===== config.mk =====
export PLATFORM = asap7
export DESIGN_NAME = brent_kung_subtractor32bit_pipe
export DESIGN_NICKNAME = d
export VERILOG_FILES = /design/src/rtl/brent_kung_subtractor32bit_pipe.sv
export SDC_FILE = /design/constraint.sdc
export NUM_CORES = 1
export LEC_CHECK = 0
export BUFFER_PORTS_ARGS = -buffer_cell BUFx3_ASAP7_75t_R
export CAP_MARGIN = 20
export CORE_MARGIN = 1
export CORE_UTILIZATION = 33
export CORNER = TC
export CTS_BUF_LIST = BUFx4_ASAP7_75t_R BUFx8_ASAP7_75t_R BUFx16f_ASAP7_75t_R
export DETAILED_ROUTE_END_ITERATION = 10
export HOLD_SLACK_MARGIN = 2.0
export PLACE_DENSITY = 0.61
export SLEW_MARGIN = 0
export SYNTH_ARGS = -nofsm -noshare
export SYNTH_HDL_FRONTEND = slang
export SYNTH_SLANG_ARGS = --single-unit

===== constraint.sdc =====
# times in ps, capacitances in fF
create_clock -name clk -period 613 [get_ports clk]
set_input_delay 61.3 -clock clk [delete_from_list [all_inputs] [get_ports clk]]
set_output_delay 61.3 -clock clk [all_outputs]
set_load 2 [all_outputs]

===== src/rtl/brent_kung_subtractor32bit_pipe.sv =====
// brent_kung_subtractor32bit_pipe
//   Two-stage pipelined 32-bit subtractor: diff = a - b - borrowIn (mod 2^32).
//   The subtraction runs through a Brent-Kung prefix adder as a + ~b + ~borrowIn.
//   S1 holds the operands. S2 holds the result and flags. Both sides use valid/ready.
// Ports
//   clk, rst              clock, asynchronous active-high reset
//   in_valid/in_ready     operand handshake (in_a, in_b, borrowIn)
//   out_valid/out_ready   result handshake (diff, borrowOut, overflow, zero)

// brent_kung_adder32bit
//   Combinational 32-bit Brent-Kung prefix adder.
// Ports
//   in1, in2       operands
//   carryIn        carry-in
//   outputFinal    sum
//   carryOutFinal  carry-out
module brent_kung_adder32bit (
  input  logic [31:0] in1,
  input  logic [31:0] in2,
  input  logic        carryIn,
  output logic [31:0] outputFinal,
  output logic        carryOutFinal
);
  logic [31:0] g0, p0, gf, pf;
  logic [32:0] c;

  assign g0 = in1 & in2;
  assign p0 = in1 ^ in2;

  // Nine prefix levels. Levels 0-4 form the up-sweep, with spans 1, 2, 4, 8 and 16.
  // Levels 5-8 form the down-sweep, with spans 8, 4, 2 and 1. After the last level,
  // (gf[i], pf[i]) is the group generate/propagate for bits [i:0].
  for (genvar l = 0; l < 9; l++) begin : g_lvl
    localparam int D = (l < 5) ? (1 << l) : (1 << (8 - l));
    logic [31:0] gi, pin, go, po;
    if (l == 0) begin : g_src0
      assign gi  = g0;
      assign pin = p0;
    end else begin : g_srcn
      assign gi  = g_lvl[l-1].go;
      assign pin = g_lvl[l-1].po;
    end
    for (genvar i = 0; i < 32; i++) begin : g_bit
      localparam bit UP = (l < 5)  && (((i + 1) % (2 * D)) == 0);
      localparam bit DN = (l >= 5) && (((i + 1) % (2 * D)) == D) && (i >= 2 * D);
      if (UP || DN) begin : g_op
        assign go[i] = gi[i] | (pin[i] & gi[i-D]);
        assign po[i] = pin[i] & pin[i-D];
      end else begin : g_pass
        assign go[i] = gi[i];
        assign po[i] = pin[i];
      end
    end
  end

  assign gf = g_lvl[8].go;
  assign pf = g_lvl[8].po;

  // The carry-in is folded in after the tree: c[i+1] = G[i:0] | P[i:0] & cin.
  assign c[0]      = carryIn;
  assign c[32:1]   = gf | (pf & {32{carryIn}});
  assign outputFinal   = p0 ^ c[31:0];
  assign carryOutFinal = c[32];
endmodule

module brent_kung_subtractor32bit_pipe #(
  parameter int WIDTH = 32  // fixed by the embedded 32-bit adder
) (
  input  logic             clk,
  input  logic             rst,
  input  logic             in_valid,
  output logic             in_ready,
  input  logic [WIDTH-1:0] in_a,
  input  logic [WIDTH-1:0] in_b,
  input  logic             borrowIn,
  output logic             out_valid,
  input  logic             out_ready,
  output logic [WIDTH-1:0] diff,
  output logic             borrowOut,
  output logic             overflow,
  output logic             zero
);
  localparam int STAGES = 2;

  logic [STAGES:1] vld_pipe_d, vld_pipe_q;
  logic [WIDTH-1:0] a_d, a_q, bn_d, bn_q, diff_d, diff_q;
  logic cin_d, cin_q, borrow_d, borrow_q, ovf_d, ovf_q, zero_d, zero_q;
  logic [WIDTH-1:0] sum;
  logic cout, s2_free, s1_adv, in_xfer;

  brent_kung_adder32bit u_add (
    .in1          (a_q),
    .in2          (bn_q),
    .carryIn      (cin_q),
    .outputFinal  (sum),
    .carryOutFinal(cout)
  );

  always_comb begin
    s2_free  = !vld_pipe_q[2] || out_ready;
    s1_adv   = vld_pipe_q[1] && s2_free;
    in_ready = !vld_pipe_q[1] || s1_adv;
    in_xfer  = in_valid && in_ready;

    a_d      = a_q;
    bn_d     = bn_q;
    cin_d    = cin_q;
    diff_d   = diff_q;
    borrow_d = borrow_q;
    ovf_d    = ovf_q;
    zero_d   = zero_q;

    // A stage that drains and refills on the same edge stays valid.
    vld_pipe_d[1] = in_xfer || (vld_pipe_q[1] && !s1_adv);
    vld_pipe_d[2] = s1_adv  || (vld_pipe_q[2] && !out_ready);

    if (in_xfer) begin
      a_d   = in_a;
      bn_d  = ~in_b;
      cin_d = ~borrowIn;
    end
    if (s1_adv) begin
      diff_d   = sum;
      borrow_d = ~cout;
      // bn_q holds ~b. The operand signs differ exactly when a[31] == bn_q[31].
      ovf_d    = (a_q[WIDTH-1] == bn_q[WIDTH-1]) && (sum[WIDTH-1] != a_q[WIDTH-1]);
      zero_d   = (sum == '0);
    end
  end

  always_ff @(posedge clk or posedge rst) begin
    if (rst) begin
      vld_pipe_q <= '0;
      a_q        <= '0;
      bn_q       <= '0;
      cin_q      <= 1'b0;
      diff_q     <= '0;
      borrow_q   <= 1'b0;
      ovf_q      <= 1'b0;
      zero_q     <= 1'b0;
    end else begin
      vld_pipe_q <= vld_pipe_d;
      a_q        <= a_d;
      bn_q       <= bn_d;
      cin_q      <= cin_d;
      diff_q     <= diff_d;
      borrow_q   <= borrow_d;
      ovf_q      <= ovf_d;
      zero_q     <= zero_d;
    end
  end

  assign out_valid = vld_pipe_q[2];
  assign diff      = diff_q;
  assign borrowOut = borrow_q;
  assign overflow  = ovf_q;
  assign zero      = zero_q;
endmodule


After elaboration in Yosys (flattened, before gate mapping)
Cells that the tools add are included.

Bits in registers: 102. Input bits: 69. Output and inout port bits: 37.

Equality and inequality tests: 2. Bitwise gates (word level): 179. Reductions and logical operators: 14.

Operators by type and width (count): AND 1 bit (114); AND 32 bit (2); bitwise XOR 32 bit (2); OR 1 bit (57); logical NOT 32 bit (1); NOT 32 bit (1); OR 32 bit (1); logical AND 1 bit (5); logical NOT 1 bit (4); logical OR 1 bit (4); NOT 1 bit (2); equality test 1 bit (1); inequality test 1 bit (1).

Depth between registers and ports, before layout
Gate-level depths: netlist of the first run.

Word-level depth: 21. Depth in mapped cells: 16. Depth with buffers taken out: 15.

Modules after synthesis
From an unflattened synthesis of the first run, not the netlist that was laid out.

Cell total of the unflattened synthesis: 643. Area, all modules: 89.580 um^2.

By module, submodules not included: brent_kung_subtractor32bit_pipe (instances 1, cells each 454, area each 67.447 um^2, seq. area each 38.666 um^2); brent_kung_adder32bit (instances 1, cells each 189, area each 22.132 um^2, seq. area each 0.000 um^2).

Worst setup path after synthesis of the first run
No wires, ideal clock.

Path type: flip-flop to flip-flop. From: register bn_q[4]. To: register zero_q, in the netlist zero. Library setup time: 19.1 ps. Data arrival time: 546.6 ps. Required time: 593.9 ps. Setup slack: 47.3 ps. Cell stages (with the launch flop): 16. Period minus slack after synthesis: 565.7 ps. Cell sequence: DFFASRHQNx1 XNOR2x2 OR4x1 OAI22x1 AOI221x1 OA211x2 BUFx6f OA21x2 OA211x2 FAx1 OR4x1 OR5x1 INVx1 AND4x1 AND4x1 AO21x1.

Elaborated cells between the ends (all ways): 93. Classes of those cells: bitwise (92); reduce/logical (1).

RTL lines: from (decl) (RTL line 86) `logic [WIDTH-1:0] a_d, a_q, bn_d, bn_q, diff_d, diff_q;`; from (signal assigned) (RTL line 144) `bn_q <= bn_d;`; AND 32 bit (RTL line 27) `assign g0 = in1 & in2;`; AND 1 bit (RTL line 47) `assign go[i] = gi[i] | (pin[i] & gi[i-D]);`; OR 1 bit (RTL line 47); AND 1 bit (RTL line 47); OR 1 bit (2 in a row) (RTL line 47); AND 1 bit (RTL line 47); OR 1 bit (RTL line 47); AND 1 bit (RTL line 47); OR 1 bit (RTL line 47); OR 32 bit (*) (RTL line 61) `assign c[32:1] = gf | (pf & {32{carryIn}});`; bitwise XOR 32 bit (*) (RTL line 62) `assign outputFinal = p0 ^ c[31:0];`; named net sum[24] (RTL line 88) `logic [WIDTH-1:0] sum;`; logical NOT 32 bit (*) (RTL line 127) `zero_d = (sum == '0);`; to (signal assigned) (RTL line 149) `zero_q <= zero_d;`; to (decl) (RTL line 87) `logic cin_d, cin_q, borrow_d, borrow_q, ovf_d, ovf_q, zero_d, zero_q;`.

Mark *: on every way through the listed nets, which the timed path passes. The rest lies on a longest branch. A chain may end at the register's enable or synchronous reset.

Final worst setup path of the first run
From: register a_q[5]. To: register zero_q, in the netlist zero.

Elaborated cells between the ends (all ways): 90. Classes of those cells: bitwise (89); reduce/logical (1).

RTL lines: from (decl) (RTL line 86); from (signal assigned) (RTL line 134) `a_q <= '0;`; from (signal assigned) (RTL line 143) `a_q <= a_d;`; bitwise XOR 32 bit (RTL line 28) `assign p0 = in1 ^ in2;`; AND 1 bit (RTL line 47); OR 1 bit (RTL line 47); AND 1 bit (RTL line 47); OR 1 bit (2 in a row) (RTL line 47); AND 1 bit (RTL line 47); OR 1 bit (RTL line 47); AND 1 bit (RTL line 47); OR 1 bit (RTL line 47); OR 32 bit (*) (RTL line 61); bitwise XOR 32 bit (*) (RTL line 62); named net sum[20] (RTL line 88); logical NOT 32 bit (*) (RTL line 127).

Marks and branches as above.

==> results of run 1 <==
-- synthesized netlist by cell type --
library cell,count,area [um^2]
XNOR2x1,2,0.3499
BUFx2,27,1.968
FAx1,16,3.266
OA22x2,5,0.7290
NAND2x1,56,4.899
XNOR2x2,18,2.887
OAI21x1,5,0.5832
MAJx2,11,1.443
OR2x2,14,1.225
OR3x1,16,1.400
AND5x1,2,0.2333
XOR2x2,24,3.849
OR4x1,4,0.4082
DFFASRHQNx1,102,38.67
AO21x1,17,1.487
OA211x2,8,0.9331
NOR2x1,4,0.3499
AOI21x1,36,4.199
INVx1,69,3.018
TIEHIx1,1,0.04374
AND4x1,8,0.8165
OR2x4,1,0.1166
OAI22x1,3,0.4374
OR5x1,1,0.1166
BUFx6f,3,0.4374
AND2x2,11,0.9623
AOI211x1,1,0.1750
OA21x2,65,6.634
AO222x2,1,0.1750
AOI221x1,2,0.4082
AND3x1,35,3.062
-- metrics by stage --
step,hold slack (ps),std cells
final,9.329,886
after global routing,4.034,886
after CTS,6.838,886
after detailed placement,58.17,869
after global placement,58.80,869
after floorplan,56.03,669
-- sequential cells by signal, indices dropped and copies added (netlist names) --
register / count
zero: 1
cin_q: 1
bn_q: 32
a_q: 32
overflow: 1
vld_pipe_q: 2
borrowOut: 1
diff: 32
-- metal layers --
metal  global-route usage [%]  share of wire [%]
M7                          0                  0
M6                          0                  0
M5                      2.092                3.9
M4                      1.903                7.5
M3                      12.41                 46
M2                      16.66                 42
-- power groups by stage --
stage | Combinational (mW) | Sequential [mW] | Clock (mW)
after floorplan | 0.265 | 0.280 | 0
after global placement | 0.345 | 0.284 | 0
after detailed placement | 0.347 | 0.285 | 0
after CTS | 0.348 | 0.279 | 0.108
after global routing | 0.363 | 0.282 | 0.113
final | 0.345 | 0.278 | 0.105
-- final cells by class --
class                      instances  share of cell area, %
inverter                          69                  2.981
tie                              102                  4.364
tap                              118                  3.366
multi-input combinational        366                  40.25
clock inverter                     5                 0.3993
clock buffer                      11                  1.169
timing repair buffer             113                  9.655
sequential                       102                  37.82
-- cell families after synthesis --
kind of cell | synth area share (%)
DFF | 45.34
and+or+nand+nor | 15.93
AOI/OAI and AO/OA | 18.48
buffers and inverters | 6.360
xor gates and xnor gates | 8.309
adders and majority gates | 5.522
other | 0.05129
-- worst max-delay path: stages (launching register included) --
cell and delay [ps]:
DFFASRHQNx1 88, XNOR2x1 37, OR4x1 39, OAI22x1 24, AOI221x1 36, OA211x2 45, OA21x2 29, OA22x2 32
FAx1 59, OR4x1 46, OR5x1 47, INVx1 10, AND4x1 27, AND4x1 31, AO21x1 17
-- what timing repair did --
action	in CTS	in global routing
hold endpoints to repair	1	0
resized for setup	0	0
hold buffers	1	0
-- worst max path at each step --
stage | startpoint | to | slack [ps] | cells past startpoint
after floorplan | bn_q[4] | zero | 47 | 15
after global placement | a_q[5] | zero | 42 | 14
after detailed placement | a_q[5] | zero | 30 | 14
after CTS | a_q[5] | zero | 26 | 14
after global routing | a_q[5] | zero | 8 | 14
final | a_q[5] | zero | 29 | 14
==> key figures, run 1 <==
Cells and area
  – Area Overhead vs Synth: 19.88%
  – Final Util: 40.02%
  – Design area: 102.2 um^2
  – Most frequent cells in the layout: BUFx3 (112), DFFASRHQNx1 (102), TIEHIx1 (102)
  – Multi-input gate area in the final layout: 41.14 um^2
  – Fill count: 1326
  – Antenna cells: 0
  – FF/Latch Area: 38.67 um^2
  – # nets final: 848
  – Share of cells above drive strength 1: 37.50%
  – Commonest non-fill, non-tap cell in the layout: BUFx3

Power
  – Leak: 66.07 nW
  – P_sw: 266.9 uW
  – Worst vdd ir: 2.695 mV
  – Clk pwr share: 14.4%
  – Comb pwr share: 47.3%
  – Sequential power share: 38.2%
  – Pwr dens: 7123 nW/um^2
  – Sw frac: 36.65%
  – Internal power: 461.3 uW
  – Total power: 728.2 uW

Global routing
  – Total grt overflow: 0
  – First-pass GRT wire length: 2746 um
  – Vias in the first global route: 5239
  – Largest net degree at the start of global routing: 72
  – Total Routing Usage GR: 6.694%

Logic synthesis
  – Mapped Area: 85.28 um^2
  – Synth Area per Inst: 0.1501 um^2
  – Sequential-to-total area share from yosys stat: 45.34%
  – Synthesis Warnings: 1
  – Yosys cell types: 31
  – Yosys reg bits: 102
  – Mapped Cells: 568

Timing
  – Fmax: 1.713 GHz
  – Final setup skew: 5.484 ps
  – Period utilization: 95.26%
  – Final Max Slew Viols: 0
  – Tmin final: 583.9 ps
  – Final Hold Violating Endpoints: 0
  – RSZ-0062 raised after global routing: no
  – Tightest Pin Transition: 245.8 ps
  – TNS Setup: 0 ps
  – Slew HR: 23.18%
  – Final setup vio count: 0
  – Post-route setup slack: 29.07 ps

Placement
  – DP Area: 100.6 um^2
  – Number of port buffers: 105
  – GP Congestion: 0.5354
  – Pre-CTS setup slack: 30.13 ps
  – Post-DP HPWL: 1379 um

Detailed routing
  – DR WL/cell: 2.005 um
  – # DRC: 0
  – Routed wl M3: 821 um
  – Wire length on M2: 749 um
  – Routed Antenna Nets: 0
  – M4 WL: 134 um
  – Initial DRT Pass Iterations: 4
  – Routed WL: 1776 um
  – Post-DR vias/cell: 6.393
  – Via count: 5664
  – Initial DRC count: 175

Worst setup path
  – Critical Path Sink Type: flop
  – Critical Path Fanout Max: 5
  – R2R cell count: 14
  – Worst setup path class: reg2reg
  – Worst R2R Setup Slack: 29 ps
  – Worst Path Required: 665 ps
  – Crit Reg-Reg Endpoint: zero
  – WP data arrival: 636 ps
  – CP Launch Type: flop
  – Reg2reg start: a_q[5]

Hold path
  – Hold Crit Class: in2reg
  – Hold path startpoint: in_a[7]
  – Hold Path Depth: 2
  – Hold Path Sink: a_q[7]

Clock network
  – Clk sinks: 102
  – CTS clk-pin slew, worst paths: 30 ps
  – Max clock buf depth: 2
  – Clock Root Buffer: BUFx4
  – H-tree depth: 3
  – Clock latency on the worst-skew pair: 68 ps
  – TritonCTS clock tree: built
  – Setup bufs post-CTS: 0
  – Cts bufs inserted: 9

Floorplanning
  – Die Footprint: 326.7 um^2
  – Initial core utilization: 33.38%
  – IO Pins: 106
  – CORE AREA: 255.5 um^2
  – Die width: 18.08 um
  – Chip height: 18.08 um
  – Placement Rows: 59

Flow run
  – Number of max-cap violations: 0

Run status
  – Status: finished, final reports clean
No activity file was read; power rests on OpenSTA's default activity.
==> run 2: changes to the inputs <==
Settings changed: ABC_AREA set to 0, CELL_PAD_IN_SITES_DETAIL_PLACEMENT set to 0, CELL_PAD_IN_SITES_GLOBAL_PLACEMENT set to 2, PLACE_DENSITY 0.61 to 0.8.
==> key figures, run 2 (synthesis results as in run 1) <==
Placement
  – Number of port buffers: 105 (unchanged)
  – Post-DP HPWL: 1402 um (+1.6%)
  – GP Congestion: 0.5408 (+1.0%)
  – Post-Place Cells: 868 (-0.12%)

Worst setup path
  – Worst setup path class: reg2reg
  – CP Launch Type: flop
  – R2R cell count: 14 (unchanged)
  – Worst R2R Setup Slack: 22 ps (-7 ps)
  – Critical Path Sink Type: flop
  – Crit Reg-Reg Endpoint: zero
  – Critical Path Fanout Max: 5 (unchanged)
  – Crit path cell chain: XNOR2x1, OR4x1, OAI22x1, AOI221x1, OA211x2, OA21x2, OA211x2, FAx1, OR4x1, OR5x1, INVx1, AND4x1, AND4x1, AO21x1
  – Slowest cell on the critical path: DFFASRHQNx1
  – Worst path max stage delay: 90 ps (about the same)
  – Reg2reg start: a_q[5]
  – WP data arrival: 642 ps (+6 ps)
  – Worst Path Required: 664 ps (about the same)

Timing
  – Tightest Pin Transition: 228.3 ps (-17.50 ps)
  – RSZ-0062 raised after global routing: no
  – TNS Setup: 0 ps (unchanged)
  – Tmin final: 591.1 ps (+7.124 ps)
  – Final setup vio count: 0 (unchanged)
  – Final setup skew: 5.109 ps (-0.3746 ps)
  – Final Hold Violating Endpoints: 0 (unchanged)
  – Hold slack final: 9.445 ps (+0.1161 ps)
  – Fmax: 1.692 GHz (-1.2%)
  – Final Max Slew Viols: 0 (unchanged)
  – Slew HR: 28.64% (+5.5 points)
  – Period utilization: 96.42% (+1.2 points)

Power
  – Pwr dens: 7211 nW/um^2 (+1.2%)
  – Leak: 66.38 nW (+0.48%)
  – Worst vdd ir: 2.297 mV (-15%)

Hold path
  – Hold Path Sink: a_q[9]
  – Hold Crit Class: in2reg
  – Hold path startpoint: in_a[9]
  – Hold Path Depth: 2 (unchanged)

Detailed routing
  – Initial DRC count: 56 (-68%)
  – DR WL/cell: 2.034 um (+1.5%)
  – Routed WL: 1800 um (+1.4%)
  – M4 WL: 115 um (-14%)
  – Wire length on M2: 773 um (+3.2%)
  – Routed wl M3: 839 um (+2.2%)
  – # DRC: 0 (unchanged)
  – Via count: 5737 (+1.3%)
  – Post-DR vias/cell: 6.482 (+1.4%)
  – Routed Antenna Nets: 0 (unchanged)
  – Initial DRT Pass Iterations: 4 (unchanged)

Cells and area
  – Area Overhead vs Synth: 20.09%
  – # nets final: 847 (-0.12%)
  – Final non-filler cell total: 885 (-0.11%)
  – Commonest non-fill, non-tap cell in the layout: BUFx3
  – Antenna cells: 0 (unchanged)
  – Share of cells above drive strength 1: 37.42% (-0.081 points)
  – Most frequent cells in the layout: BUFx3 (110), DFFASRHQNx1 (102), TIEHIx1 (102)

Run status
  – Status: finished, final reports clean

Clock network
  – CTS clk-pin slew, worst paths: 29 ps (about the same)
  – TritonCTS clock tree: built
  – Count of hold buffers inserted by post-cts repair: 1 (unchanged)
  – Post-CTS sizing: 0 (unchanged)
  – Max clock buf depth: 2 (unchanged)
  – Clock latency on the worst-skew pair: 68 ps (about the same)
  – Clk sinks: 102 (unchanged)
  – Setup bufs post-CTS: 0 (unchanged)
  – Clock Root Buffer: BUFx4
  – Cts bufs inserted: 9 (unchanged)
  – H-tree depth: 3 (unchanged)

Floorplanning
  – Initial core utilization: 33.38% (unchanged)
  – Chip height: 18.08 um (unchanged)
  – IO Pins: 106 (unchanged)
  – Die width: 18.08 um (unchanged)
  – Die Footprint: 326.7 um^2 (unchanged)
  – CORE AREA: 255.5 um^2 (unchanged)
  – Placement Rows: 59 (unchanged)

Global routing
  – Total Routing Usage GR: 6.807% (+0.11 points)
  – Largest net degree at the start of global routing: 87 (+21%)
  – First-pass GRT wire length: 2836 um (+3.3%)
  – Total grt overflow: 0 (unchanged)
  – Vias in the first global route: 5538 (+5.7%)

Flow run
  – Number of max-cap violations: 0 (unchanged)
==> run 2: cell count changes in the layout (fill, tap and decap cells not counted) <==
cell	previous run	this run
BUFx3	112	110
BUFx8	1	4
INVx5	1	0
BUFx6f	0	1
INVx6	1	0
BUFx4	10	9
==> run 2: metrics by stage <==
stage	cell area [um^2]	power (mW)	utilization, %	setup WS [ps]
4_1_cts	102.4	0.7434	40.08	18.90
3_3_place_gp	100.5	0.6301	39.35	39.02
6_report	102.4	0.7385	40.08	21.94
3_5_place_dp	100.5	0.6329	39.35	24.33
2_1_floorplan	89.70	0.5455	-	47.34
5_1_grt	102.4	0.7665	40.08	2.101
==> run 2: power breakdown <==
group | internal (mW) | total [mW] | switching (mW)
Combinational | 0.179 | 0.346 | 0.167
Clock | 0.0498 | 0.114 | 0.0637
Sequential | 0.244 | 0.279 | 0.0349
Total | 0.473 | 0.738 | 0.266
==> run 2: layout make-up <==
type                    count  area, um^2
inverters                  69       3.047
tie cells                 102       4.461
clock inverters             3      0.1895
clock buffers              13       1.618
repair buffers            112       9.842
well taps                 118       3.441
multi-input cells         366       41.14
flip-flops and latches    102       38.67
fillers                  1286       153.1
==> run 2: worst max-delay path, delay by kind of cell, from the launching register on <==
family          cells  cell delay, ps
compound gates      6             185
xor+xnor            1              38
fa+ha+maj           1              57
buf+inv             1              11
flops               1              90
simple gates        5             191
==> run 2: worst max-delay path by stage <==
stage | startpoint | end | slack, ps | cells past startpoint
finish | a_q[5] | zero | 22 | 14
global route | a_q[5] | zero | 2 | 15
CTS | a_q[5] | zero | 19 | 14
detailed placement | a_q[5] | zero | 24 | 14
global placement | a_q[5] | zero | 39 | 14
floorplan | bn_q[4] | zero | 47 | 15
==> run 2: per-layer routing <==
metal	up-vias	global-route usage, %	part of all wire, %
M7	-	0	0
M6	0	0	0
M5	0	2.304	4.0
M4	70	1.674	6.4
M3	280	12.99	47
M2	3265	16.55	43
M1	2122	-	-
==> run 3: changes to the inputs <==
Settings changed: CTS_BUF_LIST BUFx4_ASAP7_75t_R BUFx8_ASAP7_75t_R BUFx16f_ASAP7_75t_R to BUFx4_ASAP7_75t_R.
Clock period 613 ps to 610 ps, I/O delays scaled along.
==> key figures, run 3 (synthesis results as in run 1) <==
Run status
  – Status: finished, final reports clean

Power
  – P_sw: 267.3 uW (+0.62%)
  – Pwr dens: 7099 nW/um^2 (-1.6%)
  – Comb pwr share: 47.9% (+1.0 points)
  – Internal power: 458.5 uW (-3.0%)
  – Clk pwr share: 13.6% (-1.8 points)
  – Worst vdd ir: 2.501 mV (+8.9%)
  – Sw frac: 36.83% (+0.85 points)
  – Sequential power share: 38.6% (+0.9 points)
  – Leak: 66.05 nW (-0.50%)

Global routing
  – Vias in the first global route: 5383 (-2.8%)
  – Largest net degree at the start of global routing: 87 (unchanged)
  – Total grt overflow: 0 (unchanged)
  – First-pass GRT wire length: 2798 um (-1.3%)
  – Total Routing Usage GR: 6.791% (-0.016 points)

Timing
  – Final setup vio count: 0 (unchanged)
  – Final setup skew: 5.796 ps (+0.6867 ps)
  – Final Hold Violating Endpoints: 0 (unchanged)
  – RSZ-0062 raised after global routing: no
  – Tmin final: 583.2 ps (-7.900 ps)
  – TNS Setup: 0 ps (unchanged)
  – Post-route setup slack: 26.84 ps (+4.900 ps)
  – Hold slack final: 8.424 ps (-1.021 ps)
  – Period utilization: 95.60% (-0.82 points)
  – Slew HR: 9.187% (-19 points)
  – Final Max Slew Viols: 0 (unchanged)
  – Fmax: 1.715 GHz (+1.4%)
  – Tightest Pin Transition: 290.6 ps (+62.26 ps)

Floorplanning
  – IO Pins: 106 (unchanged)
  – Placement Rows: 59 (unchanged)
  – CORE AREA: 255.5 um^2 (unchanged)
  – Chip height: 18.08 um (unchanged)
  – Die width: 18.08 um (unchanged)
  – Die Footprint: 326.7 um^2 (unchanged)
  – Initial core utilization: 33.38% (unchanged)

Detailed routing
  – Routed Antenna Nets: 0 (unchanged)
  – Routed WL: 1790 um (-0.56%)
  – Via count: 5748 (+0.19%)
  – DR WL/cell: 2.016 um (-0.89%)
  – Initial DRT Pass Iterations: 4 (unchanged)
  – Post-DR vias/cell: 6.473 (-0.15%)
  – Initial DRC count: 79 (+41%)
  – # DRC: 0 (unchanged)

Worst setup path
  – Reg2reg start: bn_q[5]
  – Crit. Startpoint: bn_q[5]
  – CP Launch Type: flop
  – Worst R2R Setup Slack: 27 ps (+5 ps)
  – Critical Path Sink Type: flop
  – Worst Path Required: 660 ps (-4 ps)
  – Critical Path Fanout Max: 5 (unchanged)
  – WP data arrival: 633 ps (-8 ps)
  – Worst setup path class: reg2reg
  – R2R cell count: 14 (unchanged)

Hold path
  – Hold Crit Class: in2reg
  – Hold Path Depth: 2 (unchanged)
  – Hold path startpoint: in_a[11]

Clock network
  – Clock Root Buffer: BUFx4
  – CTS clk-pin slew, worst paths: 32 ps (+2 ps)
  – Max clock buf depth: 2 (unchanged)
  – Post-CTS sizing: 0 (unchanged)
  – TritonCTS clock tree: built
  – H-tree depth: 3 (unchanged)
  – Cts bufs inserted: 9 (unchanged)
  – Clk sinks: 102 (unchanged)
  – Clock latency on the worst-skew pair: 68 ps (about the same)

Cells and area
  – Most frequent cells in the layout: BUFx3 (113), DFFASRHQNx1 (102), TIEHIx1 (102)
  – # nets final: 850 (+0.35%)
  – Commonest non-fill, non-tap cell in the layout: BUFx3
  – Fill count: 1273 (-1.0%)
  – Final non-filler cell total: 888 (+0.34%)
  – Area Overhead vs Synth: 19.92%
  – Antenna cells: 0 (unchanged)
  – Share of cells above drive strength 1: 37.66% (+0.24 points)

Placement
  – Number of port buffers: 105 (unchanged)
  – Pre-CTS setup slack: 30.00 ps (+5.661 ps)
  – Post-DP HPWL: 1392 um (-0.71%)
  – Post-Place Cells: 868 (unchanged)
  – GP Congestion: 0.5461 (+0.98%)

Flow run
  – Number of max-cap violations: 0 (unchanged)
==> run 3: layout make-up <==
| type | instances | area (um^2) | area share, % |
|---|---|---|---|
| clock buffers | 10 | 1.021 | 0.9980 |
| inverters | 69 | 3.047 | 2.980 |
| flip-flops and latches | 102 | 38.67 | 37.81 |
| clock inverters | 6 | 0.3791 | 0.3707 |
| multi-input cells | 366 | 41.14 | 40.23 |
| repair buffers | 115 | 10.10 | 9.880 |
| tie cells | 102 | 4.461 | 4.363 |
| well taps | 118 | 3.441 | 3.365 |
==> run 3: layer usage <==
layer,track usage (%),wire length (um),up-vias
M7,0,0,-
M6,0,0,0
M5,2.316,72,0
M4,1.843,128,68
M3,12.91,843,275
M2,16.39,746,3279
M1,-,-,2126
==> run 3: final timing paths <==
check                            to
min in group asynchronous  diff[23]
min reg2reg                overflow
max reg2reg                    zero
min                         a_q[11]
max                            zero
max in group asynchronous   bn_q[4]
==> run 3: timing repair <==
action	4_1_cts	5_1_grt
hold buffers	1	0
hold endpoints to repair	1	0
setup buffers	0	3
endpoints found under the setup margin	0	1
==> run 3: metrics by stage <==
stage          util [%]  power [mW]  cell area [um^2]
2_1_floorplan         -      0.5482             89.70
3_3_place_gp      39.35      0.6330             100.5
3_5_place_dp      39.35      0.6356             100.5
4_1_cts           39.92      0.7300             102.0
5_1_grt           40.03      0.7556             102.3
6_report          40.03      0.7260             102.3
==> run 3: worst max-delay path, stage by stage (launching register included) <==
cell and delay [ps]:
DFFASRHQNx1 89, XNOR2x1 37, OR4x1 39, OAI22x1 23, AOI221x1 36, OA211x2 45
OA21x2 30, OA22x2 32, FAx1 57, OR4x1 46, OR5x1 47, INVx1 11
AND4x1 27, AND4x1 30, AO21x1 17
==> run 3: power by group through the flow <==
stage | Clock (mW) | Sequential (mW) | Combinational [mW]
2_1_floorplan | 0 | 0.282 | 0.266
5_1_grt | 0.105 | 0.284 | 0.367
3_5_place_dp | 0 | 0.287 | 0.349
4_1_cts | 0.0998 | 0.281 | 0.350
3_3_place_gp | 0 | 0.286 | 0.347
6_report | 0.0984 | 0.280 | 0.348
